===== src/rtl/branch_predict_unit_pkg.sv =====
// Shared types and constants for the branch predictor: stall bus layout,
// instruction address width and 2-bit direction counter encodings.
package branch_predict_unit_pkg;

  localparam int STALL_W      = 6;   // Stall_size (5:0)
  localparam int EX_HOLD      = 4;   // stall bit that holds EX in place
  localparam int INSTR_ADDR_W = 32;  // Instruction_Address_size

  typedef enum logic [1:0] {
    SNT = 2'd0,
    WNT = 2'd1,
    WT  = 2'd2,
    ST  = 2'd3
  } ctr_t;

endpackage


===== src/rtl/branch_predict_unit_if.sv =====
// Pipeline <-> branch predictor bus: ID lookup side, EX resolve side,
// flush/redirect back to the pipeline and the statistics counters.
interface branch_predict_unit_if
  import branch_predict_unit_pkg::*;
#(
  parameter int PC_W = INSTR_ADDR_W
);

  logic [PC_W-1:0]    id_pc;
  logic               id_is_branch;
  logic               id_pred_taken;
  logic [STALL_W-1:0] stall_state;
  logic               ex_valid;
  logic [PC_W-1:0]    ex_pc;
  logic               ex_prediction;
  logic               ex_taken;
  logic [PC_W-1:0]    ex_target;
  logic               discard;
  logic [PC_W-1:0]    redirect_pc;
  logic [31:0]        br_count;
  logic [31:0]        miss_count;

  modport master (
    output id_pc, id_is_branch, stall_state, ex_valid, ex_pc,
           ex_prediction, ex_taken, ex_target,
    input  id_pred_taken, discard, redirect_pc, br_count, miss_count
  );

  modport slave (
    input  id_pc, id_is_branch, stall_state, ex_valid, ex_pc,
           ex_prediction, ex_taken, ex_target,
    output id_pred_taken, discard, redirect_pc, br_count, miss_count
  );

endinterface


===== src/rtl/branch_predict_unit_sat_counter2.sv =====
// Pure next-state function of a 2-bit saturating direction counter.
module sat_counter2
  import branch_predict_unit_pkg::*;
(
  input  ctr_t cur,
  input  logic taken,
  output ctr_t nxt
);

  always_comb begin
    nxt = cur;
    if (taken) begin
      if (cur != ST) nxt = ctr_t'(cur + 2'd1);
    end else begin
      if (cur != SNT) nxt = ctr_t'(cur - 2'd1);
    end
  end

endmodule


===== src/rtl/branch_predict_unit.sv =====
// Direction predictor: 2-bit counter table looked up from ID, trained from EX.
// Optional macro BP_GSHARE_EN hashes the committed global history into the index.
module branch_predict_unit
  import branch_predict_unit_pkg::*;
#(
  parameter int IDX_W = 6,
  parameter int GHR_W = 6,
  parameter int PC_W  = INSTR_ADDR_W
) (
  input  logic                clk,
  input  logic                rst,
  branch_predict_unit_if.slave bus
);

  localparam int ENTRIES = 1 << IDX_W;

  logic [1:0]       ctr_tab [ENTRIES];
  logic [GHR_W-1:0] ghr;
  logic [31:0]      br_cnt;
  logic [31:0]      miss_cnt;

  logic [IDX_W-1:0] lookup_idx;
  logic [IDX_W-1:0] update_idx;
  logic             fire;
  logic             mispredict;
  logic             discard;
  ctr_t             upd_cur;
  ctr_t             upd_next;
  logic             unused_bits;

`ifdef BP_GSHARE_EN
  // Both sides hash with the ghr of the current cycle; update sees pre-shift history.
  assign lookup_idx = bus.id_pc[IDX_W+1:2] ^ IDX_W'(ghr);
  assign update_idx = bus.ex_pc[IDX_W+1:2] ^ IDX_W'(ghr);
`else
  assign lookup_idx = bus.id_pc[IDX_W+1:2];
  assign update_idx = bus.ex_pc[IDX_W+1:2];
`endif

  // Combinational read of the registered table: a same-cycle write is not visible yet.
  assign bus.id_pred_taken = bus.id_is_branch & ctr_tab[lookup_idx][1];

  assign fire       = bus.ex_valid & ~bus.stall_state[EX_HOLD] & rst;
  assign mispredict = bus.ex_valid & (bus.ex_taken != bus.ex_prediction);
  // Stays asserted while EX is held so the flush is stable until the branch leaves.
  assign discard    = mispredict & rst;

  assign bus.discard     = discard;
  assign bus.redirect_pc = !discard     ? '0 :
                           bus.ex_taken ? bus.ex_target :
                                          bus.ex_pc + PC_W'(4);
  assign bus.br_count    = br_cnt;
  assign bus.miss_count  = miss_cnt;

  assign upd_cur = ctr_t'(ctr_tab[update_idx]);

  sat_counter2 u_sat (
    .cur   (upd_cur),
    .taken (bus.ex_taken),
    .nxt   (upd_next)
  );

  always_ff @(posedge clk or negedge rst) begin
    if (!rst) begin
      for (int i = 0; i < ENTRIES; i++) ctr_tab[i] <= WNT;
      ghr      <= '0;
      br_cnt   <= '0;
      miss_cnt <= '0;
    end else if (fire) begin
      ctr_tab[update_idx] <= upd_next;
      ghr                 <= GHR_W'({ghr, bus.ex_taken});
      br_cnt              <= br_cnt + 32'd1;
      if (mispredict) miss_cnt <= miss_cnt + 32'd1;
    end
  end

  assign unused_bits = ^{bus.id_pc[PC_W-1:IDX_W+2], bus.id_pc[1:0],
                         bus.stall_state[STALL_W-1:EX_HOLD+1],
                         bus.stall_state[EX_HOLD-1:0]};

endmodule


===== src/flat_wrapper.sv =====
// flat-port wrapper written by rule: the top's interface ports become plain ports
module branch_predict_unit_flat import branch_predict_unit_pkg::*;
#(
  parameter int IDX_W = 6,
  parameter int GHR_W = 6,
  parameter int PC_W  = INSTR_ADDR_W
)
  (clk, rst, bus_id_pc, bus_id_is_branch, bus_stall_state, bus_ex_valid, bus_ex_pc, bus_ex_prediction, bus_ex_taken, bus_ex_target, bus_id_pred_taken, bus_discard, bus_redirect_pc, bus_br_count, bus_miss_count);
  branch_predict_unit_if #(.PC_W(PC_W)) bus_i ();
  input  logic clk;
  input  logic rst;
  input wire logic [$bits(bus_i.id_pc)-1:0] bus_id_pc;
  input wire logic [$bits(bus_i.id_is_branch)-1:0] bus_id_is_branch;
  input wire logic [$bits(bus_i.stall_state)-1:0] bus_stall_state;
  input wire logic [$bits(bus_i.ex_valid)-1:0] bus_ex_valid;
  input wire logic [$bits(bus_i.ex_pc)-1:0] bus_ex_pc;
  input wire logic [$bits(bus_i.ex_prediction)-1:0] bus_ex_prediction;
  input wire logic [$bits(bus_i.ex_taken)-1:0] bus_ex_taken;
  input wire logic [$bits(bus_i.ex_target)-1:0] bus_ex_target;
  output wire logic [$bits(bus_i.id_pred_taken)-1:0] bus_id_pred_taken;
  output wire logic [$bits(bus_i.discard)-1:0] bus_discard;
  output wire logic [$bits(bus_i.redirect_pc)-1:0] bus_redirect_pc;
  output wire logic [$bits(bus_i.br_count)-1:0] bus_br_count;
  output wire logic [$bits(bus_i.miss_count)-1:0] bus_miss_count;
  assign bus_i.id_pc = bus_id_pc;
  assign bus_i.id_is_branch = bus_id_is_branch;
  assign bus_i.stall_state = bus_stall_state;
  assign bus_i.ex_valid = bus_ex_valid;
  assign bus_i.ex_pc = bus_ex_pc;
  assign bus_i.ex_prediction = bus_ex_prediction;
  assign bus_i.ex_taken = bus_ex_taken;
  assign bus_i.ex_target = bus_ex_target;
  assign bus_id_pred_taken = bus_i.id_pred_taken;
  assign bus_discard = bus_i.discard;
  assign bus_redirect_pc = bus_i.redirect_pc;
  assign bus_br_count = bus_i.br_count;
  assign bus_miss_count = bus_i.miss_count;
  branch_predict_unit #(.IDX_W(IDX_W), .GHR_W(GHR_W), .PC_W(PC_W)) u_core (.clk(clk), .rst(rst), .bus(bus_i));
endmodule

===== config.mk =====
export PLATFORM = asap7
export DESIGN_NAME = branch_predict_unit_flat
export DESIGN_NICKNAME = d
export VERILOG_FILES = /design/src/rtl/branch_predict_unit_pkg.sv /design/src/rtl/branch_predict_unit_if.sv /design/src/rtl/branch_predict_unit_sat_counter2.sv /design/src/rtl/branch_predict_unit.sv /design/src/flat_wrapper.sv
export SDC_FILE = /design/constraint.sdc
export NUM_CORES = 1
export LEC_CHECK = 0
export BUFFER_PORTS_ARGS = -buffer_cell BUFx2_ASAP7_75t_R
export CORE_MARGIN = 0.75
export CORE_UTILIZATION = 45
export CORNER = TC
export CTS_BUF_LIST = BUFx8_ASAP7_75t_R
export DETAILED_ROUTE_END_ITERATION = 10
export PLACE_DENSITY_LB_ADDON = 0.25
export RECOVER_POWER = 50
export SYNTH_ARGS = -nofsm -noshare
export SYNTH_HDL_FRONTEND = slang
export SYNTH_HIERARCHICAL = 1
export SYNTH_MINIMUM_KEEP_SIZE = 0
export SYNTH_SLANG_ARGS = --single-unit

===== constraint.sdc =====
# times in ps, capacitances in fF
create_clock -name clk -period 330 [get_ports clk]
set_input_delay 16.5 -clock clk [delete_from_list [all_inputs] [get_ports clk]]
set_output_delay 16.5 -clock clk [all_outputs]
set_load 10 [all_outputs]

Word level (Yosys, flattened, before mapping)
Index checks and enable logic that the tools add are counted.

Order comparisons: 3. $add $sub $neg: 5. Equality and inequality tests: 2. Bitwise gates (word level): 8. Muxes and demuxes: 14. Reductions and logical operators: 3.

Operators with widths (count): bitwise mux 128 bit (1); adder 32 x 1 -> 32 bit, second input constant (2); 2-to-1 mux 32 bit (2); adder 32 x 3 -> 32 bit, second input constant (1); binary-select mux 2 bit (select 6 bit) (2); 2-to-1 mux 2 bit (8); >= comparator 7 bit, second input constant (2); inverter 6 -> 7 bit (2); demux 2 bit (select 6 bit) (1); less-than comparator 7 x 1 -> 1 bit, second input constant (1); bitwise AND 1 bit (5); adder 2 x 1 -> 2 bit, second input constant (1); inequality test 2 bit, second input constant (1); AND reduction 2 bit (1); nonzero test 2 bit (1); subtractor 2 x 1 -> 2 bit, second input constant (1); logical AND 1 bit (1); inequality test 1 bit (1); inverter 1 bit (1).

Bits in registers: 192. Word-level logic and storage cells: 101. Output and inout bits: 98.

Logic depth before layout (Yosys ltp)
Gate-level depths: netlist of run 1.

Depth in word-level cells: 8. Mapped depth: 13.

By module
The synthesis of run 1 kept the hierarchy.

Modules (own cells, without submodules): branch_predict_unit (area each 173.210 um^2, times used 1, cells each 1270); sat_counter2 (area each 0.321 um^2, times used 1, cells each 3).

Least setup slack after synthesis of run 1
No wires, ideal clock.

Path type: input-to-reg. Start: in bus_ex_pc[3]. End: reg u_core/ctr_tab[0] (netlist name). Stages on the path: 12. Setup slack: -50.0 ps. Arrival time: 361.2 ps. Cell sequence: BUFx2 > BUFx2 > BUFx2 > OA211x2 > OR3x1 > AO32x1 > OR4x1 > INVx2 > MAJx2 > BUFx2 > BUFx2 > OA21x2.

Word-level cells in the longest chain between the ends: 8.

RTL lines: start: declaration (RTL line flat_wrapper.sv:16) `input wire logic [$bits(bus_i.ex_pc)-1:0] bus_ex_pc;`; inverter 6 -> 7 bit (not written as such) (*) (RTL line branch_predict_unit.sv:55) `assign upd_cur = ctr_t'(ctr_tab[update_idx]);`; binary-select mux 2 bit (select 6 bit) (*) (RTL line branch_predict_unit.sv:55); 2-to-1 mux 2 bit (not written as such) (*) (2 in series) (RTL line branch_predict_unit.sv:55); net u_core.upd_cur[0] (RTL line branch_predict_unit.sv:27) `ctr_t upd_cur;`; subtractor 2 x 1 -> 2 bit, or another cell as far along (RTL line branch_predict_unit_sat_counter2.sv:15) `if (cur != SNT) nxt = ctr_t'(cur - 2'd1);`; 2-to-1 mux 2 bit, on equally long branches (RTL line branch_predict_unit_sat_counter2.sv:15, branch_predict_unit_sat_counter2.sv:13); 2-to-1 mux 2 bit (*) (RTL line branch_predict_unit_sat_counter2.sv:12) `if (taken) begin`; net u_core.upd_next[0] (RTL line branch_predict_unit.sv:28) `ctr_t upd_next;`; bitwise mux 128 bit (*) (RTL line branch_predict_unit.sv:70) `ctr_tab[update_idx] <= upd_next;`; end signal: indexed assignment (RTL line branch_predict_unit.sv:70); end: declaration (RTL line branch_predict_unit.sv:17) `logic [1:0] ctr_tab [ENTRIES];`.

The timed path passes the listed nets; every way through them passes the cells marked *. The select of a mux whose other input is x is not followed. A chain may end at the register's enable or synchronous reset.

Worst setup path after layout of run 1
Start: reg u_core/ctr_tab[66] (netlist name). End: reg u_core/ctr_tab[116] (netlist name).

Word-level cells in the longest chain between the ends: 7.

RTL lines (RTL line): binary-select mux 2 bit (select 6 bit) (*) (branch_predict_unit.sv:55); 2-to-1 mux 2 bit (not written as such) (*) (2 in series) (branch_predict_unit.sv:55); net u_core.upd_cur[0] (branch_predict_unit.sv:27); subtractor 2 x 1 -> 2 bit, or another cell as far along (branch_predict_unit_sat_counter2.sv:15); 2-to-1 mux 2 bit, on equally long branches (branch_predict_unit_sat_counter2.sv:15, branch_predict_unit_sat_counter2.sv:13); 2-to-1 mux 2 bit (*) (branch_predict_unit_sat_counter2.sv:12); net u_core.upd_next[0] (branch_predict_unit.sv:28); bitwise mux 128 bit (*) (branch_predict_unit.sv:70).

Marked as above.

==> parameters.txt, run 1 <==
Parameter                              Value

Synth
  Proportion of register bits with asynchronous set or reset after synthesis    between 90% and 100%
  Post-Synthesis Mean Instance Area    0.136 um2
  Unique masters post-synth    33
  Most area-hungry cell type in the Yosys netlist    DFFASRHQNx1
  Count of warnings emitted by yosys    34
  Synth Flop Type    DFFASRHQNx1
  Post-Syn Instances    1,273
  Register area share after synthesis    between 40% and 50%
  Top cells by area in the synthesized netlist    DFFASRHQNx1 42%, NAND2x1 7.3%, XNOR2x2 5.8%
  Syn Std Cell Area    about 170 um2
  Number of storage elements in the synthesis netlist    approximately 190
  Post-synth top area share    41.9%

Power and ir drop
  Power per cell area    8300 nW/um2
  Cell internal power dissipation    approximately 1.2 mW
  Static leakage    189 nW
  Sequential group share of total power    between 30% and 40%
  Portion of total power attributed to the clock network    27.1%
  PnR Total Power    1.84 mW
  Largest vdd supply drop    4.06 mV
  Sw Pwr    between 0.6 and 0.7 mW
  Fraction of power spent switching nets    roughly 37%
  Share of total power in combinational logic    35.5%

Run
  Count of maximum capacitance violations    0

Timing
  Worst Clk Skew    5.52 ps
  Final Worst Setup Slack    -40.4 ps
  Maximum clock rate    2700 MHz
  Rel. slew slack    between 3 and 4%
  Final Cycle Share    112%
  Number of failing setup endpoints in the final timing report    131
  Slew @ Worst Pin    309 ps
  Final Hold Violating Endpoints    0
  Shortest period the worst path allows    around 370 ps
  Final max-slew violation count    0
  Setup repair after global routing missed its margin    yes

Die
  Core region area    around 380 um2
  Top-Level Pins    206
  Die Footprint    between 400 and 500 um2
  Initial Utilization    between 40% and 50%
  Overall die height    21.1 um
  Die X-Extent    21.1 um
  Standard-cell rows    ~70

Route
  Number of vias per cell    roughly 7.1
  Drt drc    0
  Drt total wl    between 4 and 5 mm
  Detailed-routing iteration count for the pre-antenna-repair pass    4
  Vias    14,000
  Wire length on M3    2.11 mm
  Routed wirelength normalized by instance count    between 2 and 2.5 um
  DR WL M4    around 500 um
  Wire length on M2    about 1.6 mm
  Number of nets with antenna violations after detailed routing    0
  Count of routing violations after the opening detailed-route iteration    between 300 and 400

Cells and area
  Leading cell types in the layout, fill and taps excluded    192 x DFFASRHQNx1, 192 x TIEHIx1, 176 x BUFx2, 172 x BUFx3, 143 x NAND2x1
  Footprint of the multi-input gates    roughly 90 um2
  Fillers    2,085
  Combined flip-flop and latch cell area    approximately 73 um2
  Area Growth Syn to Fin    27.8%
  Number of nets in the final layout    about 1,900
  Inserted Diodes    0
  Share of cells above drive strength 1    40.9%
  Final instance area    222 um2

Min path
  Type of the tightest min-delay check    in2reg

CTS
  H-tree Lvls    4
  Buffer levels on the longest clock path    2
  TritonCTS clock tree    done
  Worst-Skew Late Latency    a little under 70 ps
  Clock transition time at the flip-flop clock pins of the worst setup and hold paths    between 20 and 25 ps
  Clk root buf    BUFx8
  Number of sinks handled by clock tree synthesis    ~190
  TritonCTS Buffers    17

Place
  IO Port Bufs    174
  Routability congestion estimate    slightly below 0.6
  Post-Place Setup Slack    -49.1 ps
  Placed instance area    between 200 and 250 um2
  Post-detail-place hpwl    between 3 and 4 mm

Run status
  Violations in the final reports    setup timing
  Run status    finished, violations left

Global route
  Pin count of the biggest net entering global routing    between 80 and 90
  First-pass GRT wire length    between 6 and 7 mm
  Via count of the first global-routing pass    approximately 13,000
  GR Overflow Total    0
  Total track usage    11.4%

Setup path
  Critical Path End Type    flop
  Critical Path Source Type    flop
  Path type of the worst setup path    reg2reg
  Data required time at the worst endpoint    approximately 380 ps
  Biggest fanout along the worst timing path    5
  Arrival time of the worst setup path    418 ps
state kept, by name, summed over array words and instances (netlist names):
register and cells:
u_core/ctr_tab 128, u_core/bus.miss_count 32, u_core/bus.br_count 32
cell families after synthesis:
group | Yosys count | synth area share [%]
DFF | 192 | 41.9
buffers and inverters | 200 | 6.17
other | 1 | 0.0252
xor gates and xnor gates | 85 | 7.92
AOI/OAI and AO/OA | 313 | 18.9
adders and majority gates | 2 | 0.151
and+or+nand+nor | 480 | 24.9
metal layers:
| layer | GRT usage [%] | up-vias | share of wire [%] |
|---|---|---|---|
| M3 | 23.0 | 971 | 49 |
| M5 | 1.74 | 2 | 1.3 |
| M7 | 0 | - | 0 |
| M6 | 0 | 0 | 0.070 |
| M1 | - | 5184 | - |
| M4 | 3.38 | 90 | 12 |
| M2 | 27.6 | 7738 | 38 |
Yosys cell counts (14+ instances only):
cell type,instances
AND2x2,29
AND3x1,39
AO21x1,103
BUFx2,57
DFFASRHQNx1,192
INVx1,137
NAND2x1,145
NOR2x1,101
OA211x2,82
OA21x2,91
OR2x2,34
OR3x1,71
OR4x1,29
OR5x1,14
XNOR2x2,63
XOR2x2,14
worst max-delay path, cell delays in order (launching register included):
cell and delay, ps:
DFFASRHQNx1 65, NAND2x1 11, OA211x2 35, OA21x2 25, AO21x1 25, AO32x1 31
OR4x1 45, INVx2 10, MAJx3 33, BUFx6f 26, AND3x1 27, AO21x1 17
power groups by stage:
stage / logic (mW) / clock network [mW] / registers, mW
5_1_grt: 0.679 / 0.522 / 0.692
3_3_place_gp: 0.600 / 0 / 0.704
4_1_cts: 0.619 / 0.502 / 0.689
2_1_floorplan: 0.422 / 0 / 0.712
3_5_place_dp: 0.603 / 0 / 0.705
6_report: 0.653 / 0.500 / 0.688
layout make-up:
class	count	area share, %
clock buffer	20	1.58
multi-input combinational	880	40.7
tap	144	1.89
sequential	192	32.8
inverter	138	2.73
clock inverter	12	1.01
tie	192	3.79
timing repair buffer	387	15.5
stage by stage:
step,TNS [ps],hold WS [ps],util [%],instances
2_1_floorplan,-1310,-10.2,-,1464
3_3_place_gp,-5443,65.2,55.5,1902
3_5_place_dp,-5652,65.6,55.5,1902
4_1_cts,-3627,13.7,57.7,1954
5_1_grt,-5022,14.1,58.2,1965
6_report,-4380,17.2,58.2,1965
worst paths after layout:
path	from	endpoint	slack, ps	cells after the start
setup / recovery	u_core/ctr_tab[66]$_DFFE_PN1P_	u_core/ctr_tab[116]$_DFFE_PN1P_	-40	11
hold / removal	bus_stall_state[4]	u_core/bus.miss_count[0]$_DFFE_PN0P_	17	4
setup reg to reg	u_core/ctr_tab[66]$_DFFE_PN1P_	u_core/ctr_tab[116]$_DFFE_PN1P_	-40	11
hold reg to reg	u_core/bus.miss_count[31]$_DFFE_PN0P_	u_core/bus.miss_count[31]$_DFFE_PN0P_	65	2
max in group asynchronous	rst	u_core/ctr_tab[10]$_DFFE_PN1P_	-15	4
min in group asynchronous	rst	u_core/ctr_tab[89]$_DFFE_PN0P_	46	3
repair_timing:
| action | 4_1_cts | 5_1_grt |
|---|---|---|
| hold buffers | 2 | 0 |
| setup buffers | 17 | 7 |
| cloned | 1 | 4 |
| endpoints found under the setup margin | 150 | 138 |
| gates resized for setup | 19 | 20 |
| pin swaps | 28 | 13 |
| endpoints found under the hold margin | 17 | 0 |
Power figures use the tool's default switching activity.
==> run 2, diff against run 1 <==
==> constraint.sdc (replaced) <==
# times in ps, capacitances in fF
create_clock -name clk -period 330 [get_ports clk]
set_input_delay 16.5 -clock clk [delete_from_list [all_inputs] [get_ports clk]]
set_output_delay 16.5 -clock clk [all_outputs]
set_load 2 [all_outputs]
==> parameters.txt, run 2 (synthesis gave the netlist of run 1 again) <==
Parameter                              Value

Die
  Die Footprint    447 um2
  Standard-cell rows    about 70
  Overall die height    between 20 and 25 um
  Initial Utilization    a little under half
  Die X-Extent    roughly 21 um
  Core region area    381 um2
  Top-Level Pins    slightly above 200

Cells and area
  Leading cell types in the layout, fill and taps excluded    192 x DFFASRHQNx1, 192 x TIEHIx1, 189 x BUFx3, 181 x BUFx2, 143 x NAND2x1
  Inserted Diodes    0
  Combined flip-flop and latch cell area    72.8 um2
  Fillers    a little over 2,000
  Count of placed standard cells in the final layout, fillers left out    1,969
  Final instance area    221 um2
  Number of flip-flops in the largest register    128
  Number of nets in the final layout    just under 2,000
  Footprint of the multi-input gates    90.6 um2
  Register with the highest flop count    u_core/ctr_tab
  Area Growth Syn to Fin    27.2%
  Share of cells above drive strength 1    between 40% and 50%

Run status
  Run status    finished, violations left
  Violations in the final reports    capacitance limit, slew limit, setup timing

CTS
  Number of sinks handled by clock tree synthesis    around 190
  Clock transition time at the flip-flop clock pins of the worst setup and hold paths    20 ps
  Buffer levels on the longest clock path    2
  H-tree Lvls    4
  TritonCTS Buffers    17
  Clk root buf    BUFx8
  Worst-Skew Late Latency    approximately 69 ps
  TritonCTS clock tree    done

Global route
  Pin count of the biggest net entering global routing    99
  First-pass GRT wire length    around 6.6 mm
  Global routing M4 resource utilization    3.40%
  Most Used Layer, Global Route    M2
  Via count of the first global-routing pass    roughly 13,000
  Total track usage    between 10% and 20%
  Global routing M2 resource utilization    27.1%
  M3 usage    between 20% and 30%
  GR Overflow Total    0

Timing
  Slew @ Worst Pin    approximately 410 ps
  Rel. slew slack    -28.9%
  Maximum clock rate    2710 MHz
  Final Worst Setup Slack    -39.2 ps
  Setup TNS    -3981 ps
  Shortest period the worst path allows    369 ps
  Setup repair after global routing missed its margin    yes
  Final Hold Violating Endpoints    0
  Worst Clk Skew    between 7 and 8 ps
  Number of failing setup endpoints in the final timing report    between 100 and 150
  Final Cycle Share    112%
  Final max-slew violation count    roughly 180

Place
  Inst Count DP    roughly 1,900
  Post-Place Setup Slack    -54.5 ps
  Routability congestion estimate    between 0.5 and 0.6
  Post-detail-place hpwl    ~3.1 mm
  IO Port Bufs    approximately 170
  Placed instance area    212 um2

Route
  Number of nets with antenna violations after detailed routing    0
  Routed wirelength normalized by instance count    about 2.1 um
  Wire length on M3    roughly 2.1 mm
  Detailed-routing iteration count for the pre-antenna-repair pass    4
  DR WL M4    between 400 and 500 um
  Drt total wl    around 4.2 mm
  Drt drc    0
  Count of routing violations after the opening detailed-route iteration    291
  Wire length on M2    1.59 mm
  Number of vias per cell    7.08
  Vias    around 14,000

Setup path
  Arrival time of the worst setup path    ~420 ps
  Critical Path Source Type    flop
  Path type of the worst setup path    reg2reg
  Critical Path End Type    flop
  Data required time at the worst endpoint    379 ps
  Biggest fanout along the worst timing path    15

Power and ir drop
  Power per cell area    approximately 7700 nW/um2
  Static leakage    between 150 and 200 nW
  Largest vdd supply drop    between 3 and 4 mV

Min path
  Type of the tightest min-delay check    in2reg

Run
  Count of maximum capacitance violations    1
-- run 2: worst max-delay path, stage by stage (launching register included) --
cell         delay (ps)
DFFASRHQNx1          68
NAND2x1              12
OA211x2              36
OR3x1                34
AO33x2               45
OR4x1                43
INVx2                10
MAJx3                41
BUFx6f               30
OA21x2               26
-- run 2: layer usage --
| layer | share of wire (%) | up-vias |
|---|---|---|
| M7 | 0 | - |
| M5 | 1.5 | 0 |
| M1 | - | 5193 |
| M6 | 0 | 0 |
| M4 | 11 | 100 |
| M3 | 49 | 922 |
| M2 | 38 | 7730 |
-- run 2: what timing repair did --
item / CTS / global route
resized for setup: 11 / 5
setup endpoints to repair: 143 / 139
pin swaps: 17 / 6
cloned: 1 / 0
setup buffers: 14 / 11
endpoints found under the hold margin: 19 / 0
hold buffers: 4 / 0
-- run 2: path summary, 6_finish.rpt --
path	start	to	slack (ps)	cells after the start
worst max register to register	u_core/ctr_tab[96]$_DFFE_PN1P_	u_core/ctr_tab[54]$_DFFE_PN1P_	-39	9
min in group asynchronous	rst	u_core/bus.br_count[5]$_DFFE_PN0P_	32	5
worst min register to register	u_core/bus.miss_count[31]$_DFFE_PN0P_	u_core/bus.miss_count[31]$_DFFE_PN0P_	66	2
worst max-delay path	u_core/ctr_tab[96]$_DFFE_PN1P_	u_core/ctr_tab[54]$_DFFE_PN1P_	-39	9
worst min-delay path	bus_stall_state[4]	u_core/bus.br_count[0]$_DFFE_PN0P_	12	3
max in group asynchronous	rst	u_core/ctr_tab[74]$_DFFE_PN1P_	-13	6
-- run 2: stage by stage --
stage | power (mW) | utilization, % | hold slack (ps)
floorplan | 1.03 | - | -10.2
global placement | 1.21 | 55.7 | 41.8
detailed placement | 1.21 | 55.7 | 42.2
CTS | 1.69 | 57.6 | 5.39
global route | 1.75 | 57.9 | 6.19
finish | 1.69 | 57.9 | 11.6
-- run 2: area by class of cell --
type,instances,area share (%)
inverters,138,2.74
repair buffers,392,15.1
tie cells,192,3.81
clock inverters,13,0.971
clock buffers,18,1.43
flip-flops and latches,192,33.0
multi-input cells,880,41.1
well taps,144,1.90
-- run 2: power breakdown --
group | switching, mW | internal, mW
Clock | 0.271 | 0.208
Combinational | 0.256 | 0.270
Sequential | 0.0437 | 0.644
==> run 3, diff against run 2 <==
--- a/config.mk
+++ b/config.mk
@@ -12,7 +12,7 @@
 export CTS_BUF_LIST = BUFx8_ASAP7_75t_R
 export DETAILED_ROUTE_END_ITERATION = 10
 export PLACE_DENSITY_LB_ADDON = 0.25
-export RECOVER_POWER = 50
+export RECOVER_POWER = 25
 export SYNTH_ARGS = -nofsm -noshare
 export SYNTH_HDL_FRONTEND = slang
 export SYNTH_HIERARCHICAL = 1
==> parameters.txt, run 3 (synthesis gave the netlist of run 1 again) <==
Parameter                              Value

Run status
  Run status    finished, violations left
  Violations in the final reports    capacitance limit, slew limit, setup timing

Power and ir drop
  Power per cell area    approximately 7700 nW/um2
  Largest vdd supply drop    3.94 mV
  PnR Total Power    about 1.7 mW
  Static leakage    around 190 nW

Place
  Routability congestion estimate    around 0.60
  IO Port Bufs    between 150 and 200
  Inst Count DP    1,908
  Post-detail-place hpwl    3.15 mm
  Post-Place Setup Slack    -54.5 ps

Timing
  Rel. slew slack    -28.9%
  Number of failing setup endpoints in the final timing report    137
  Final Cycle Share    112%
  Final Hold Violating Endpoints    0
  Worst hold slack    roughly 12 ps
  Shortest period the worst path allows    between 300 and 400 ps
  Final Worst Setup Slack    -39.2 ps
  Worst Clk Skew    between 7 and 8 ps
  Setup repair after global routing missed its margin    yes
  Slew @ Worst Pin    roughly 410 ps
  Maximum clock rate    roughly 2700 MHz
  Final max-slew violation count    around 180

Global route
  First-pass GRT wire length    approximately 6.6 mm
  Via count of the first global-routing pass    around 13,000
  GR Overflow Total    0
  Most Used Layer, Global Route    M2
  Pin count of the biggest net entering global routing    roughly 100
  Total track usage    between 10% and 20%
  Global routing M2 resource utilization    a little over a quarter
  M3 usage    23.3%
  Global routing M4 resource utilization    3.40%

Route
  Number of nets with antenna violations after detailed routing    0
  Number of vias per cell    around 7
  Routed wirelength normalized by instance count    roughly 2.1 um
  Detailed-routing iteration count for the pre-antenna-repair pass    4
  Drt total wl    about 4.2 mm
  Count of routing violations after the opening detailed-route iteration    slightly below 300
  Vias    about 14,000
  Drt drc    0

Die
  Die X-Extent    around 21 um
  Top-Level Pins    206
  Core region area    381 um2
  Die Footprint    about 450 um2
  Initial Utilization    between 40% and 50%
  Overall die height    approximately 21 um
  Standard-cell rows    72

Setup path
  Path type of the worst setup path    reg2reg
  Critical Path Source Type    flop
  Biggest fanout along the worst timing path    15
  Data required time at the worst endpoint    between 300 and 400 ps
  Critical Path End Type    flop
  Arrival time of the worst setup path    approximately 420 ps

Cells and area
  Count of placed standard cells in the final layout, fillers left out    between 1,500 and 2,000
  Number of flip-flops in the largest register    around 130
  Leading cell types in the layout, fill and taps excluded    192 x DFFASRHQNx1, 192 x TIEHIx1, 191 x BUFx3, 179 x BUFx2, 143 x NAND2x1
  Inserted Diodes    0
  Share of cells above drive strength 1    roughly 41%
  Fillers    just over 2,000
  Register with the highest flop count    u_core/ctr_tab
  Number of nets in the final layout    between 1,500 and 2,000
  Combined flip-flop and latch cell area    ~73 um2
  Finished Core Util    a little under 60%
  Area Growth Syn to Fin    27.2%
  Footprint of the multi-input gates    roughly 91 um2

Run
  Count of maximum capacitance violations    1

CTS
  Number of sinks handled by clock tree synthesis    192
  Buffer levels on the longest clock path    2
  Clk root buf    BUFx8
  Clock transition time at the flip-flop clock pins of the worst setup and hold paths    20 ps
  H-tree Lvls    4
  TritonCTS clock tree    done
  TritonCTS Buffers    17
  Worst-Skew Late Latency    69 ps

Min path
  Type of the tightest min-delay check    in2reg
-- run 3: changes by cell type in the layout (fill, tap and decap cells not counted) --
cell   delta
BUFx3     +2
BUFx2     -2
-- run 3: path summary, 6_finish.rpt --
| kind | start | endpoint | slack [ps] | cells after the start |
|---|---|---|---|---|
| max | u_core/ctr_tab[96]$_DFFE_PN1P_ | u_core/ctr_tab[54]$_DFFE_PN1P_ | -39 | 9 |
| min | bus_stall_state[4] | u_core/bus.br_count[0]$_DFFE_PN0P_ | 12 | 3 |
| max reg2reg | u_core/ctr_tab[96]$_DFFE_PN1P_ | u_core/ctr_tab[54]$_DFFE_PN1P_ | -39 | 9 |
| min reg2reg | u_core/bus.miss_count[31]$_DFFE_PN0P_ | u_core/bus.miss_count[31]$_DFFE_PN0P_ | 66 | 2 |
| max in group asynchronous | rst | u_core/ctr_tab[74]$_DFFE_PN1P_ | -13 | 6 |
| min in group asynchronous | rst | u_core/bus.br_count[5]$_DFFE_PN0P_ | 32 | 5 |
-- run 3: metal layers --
layer	share of wire, %	vias up	wire length, um
M3	49	922	2080
M6	0	0	0
M4	11	100	485
M5	1.5	0	65
M7	0	-	0
M1	-	5193	-
M2	38	7727	1590
-- run 3: cell type report --
class | count | area share (%)
tie cells | 192 | 3.81
flip-flops and latches | 192 | 33.0
inverters | 138 | 2.74
clock buffers | 18 | 1.43
clock inverters | 13 | 0.971
well taps | 144 | 1.90
multi-input cells | 880 | 41.1
repair buffers | 392 | 15.1
-- run 3: through the flow --
step | cell area [um2] | TNS (ps)
after global placement | 212 | -5812
after CTS | 219 | -3564
after detailed placement | 212 | -6211
after floorplan | 183 | -1311
final | 221 | -3981
after global routing | 221 | -4837
-- run 3: report_power, final --
group          total, mW  switching (mW)  internal (mW)
registers          0.687          0.0438          0.644
logic              0.527           0.256          0.271
clock network      0.479           0.271          0.208
total               1.69           0.571           1.12
-- run 3: worst max-delay path, stage by stage, from the launching register on --
cell and delay [ps]:
DFFASRHQNx1 68, NAND2x1 12, OA211x2 36, OR3x1 34, AO33x2 45, OR4x1 43
INVx2 10, MAJx3 41, BUFx6f 30, OA21x2 26
-- run 3: repair_timing --
action	4_1_cts	5_1_grt
hold buffers	4	0
pin swaps	17	6
hold endpoints to repair	19	0
gates resized for setup	11	5
setup buffers	14	11
cloned	1	0
setup endpoints to repair	143	139
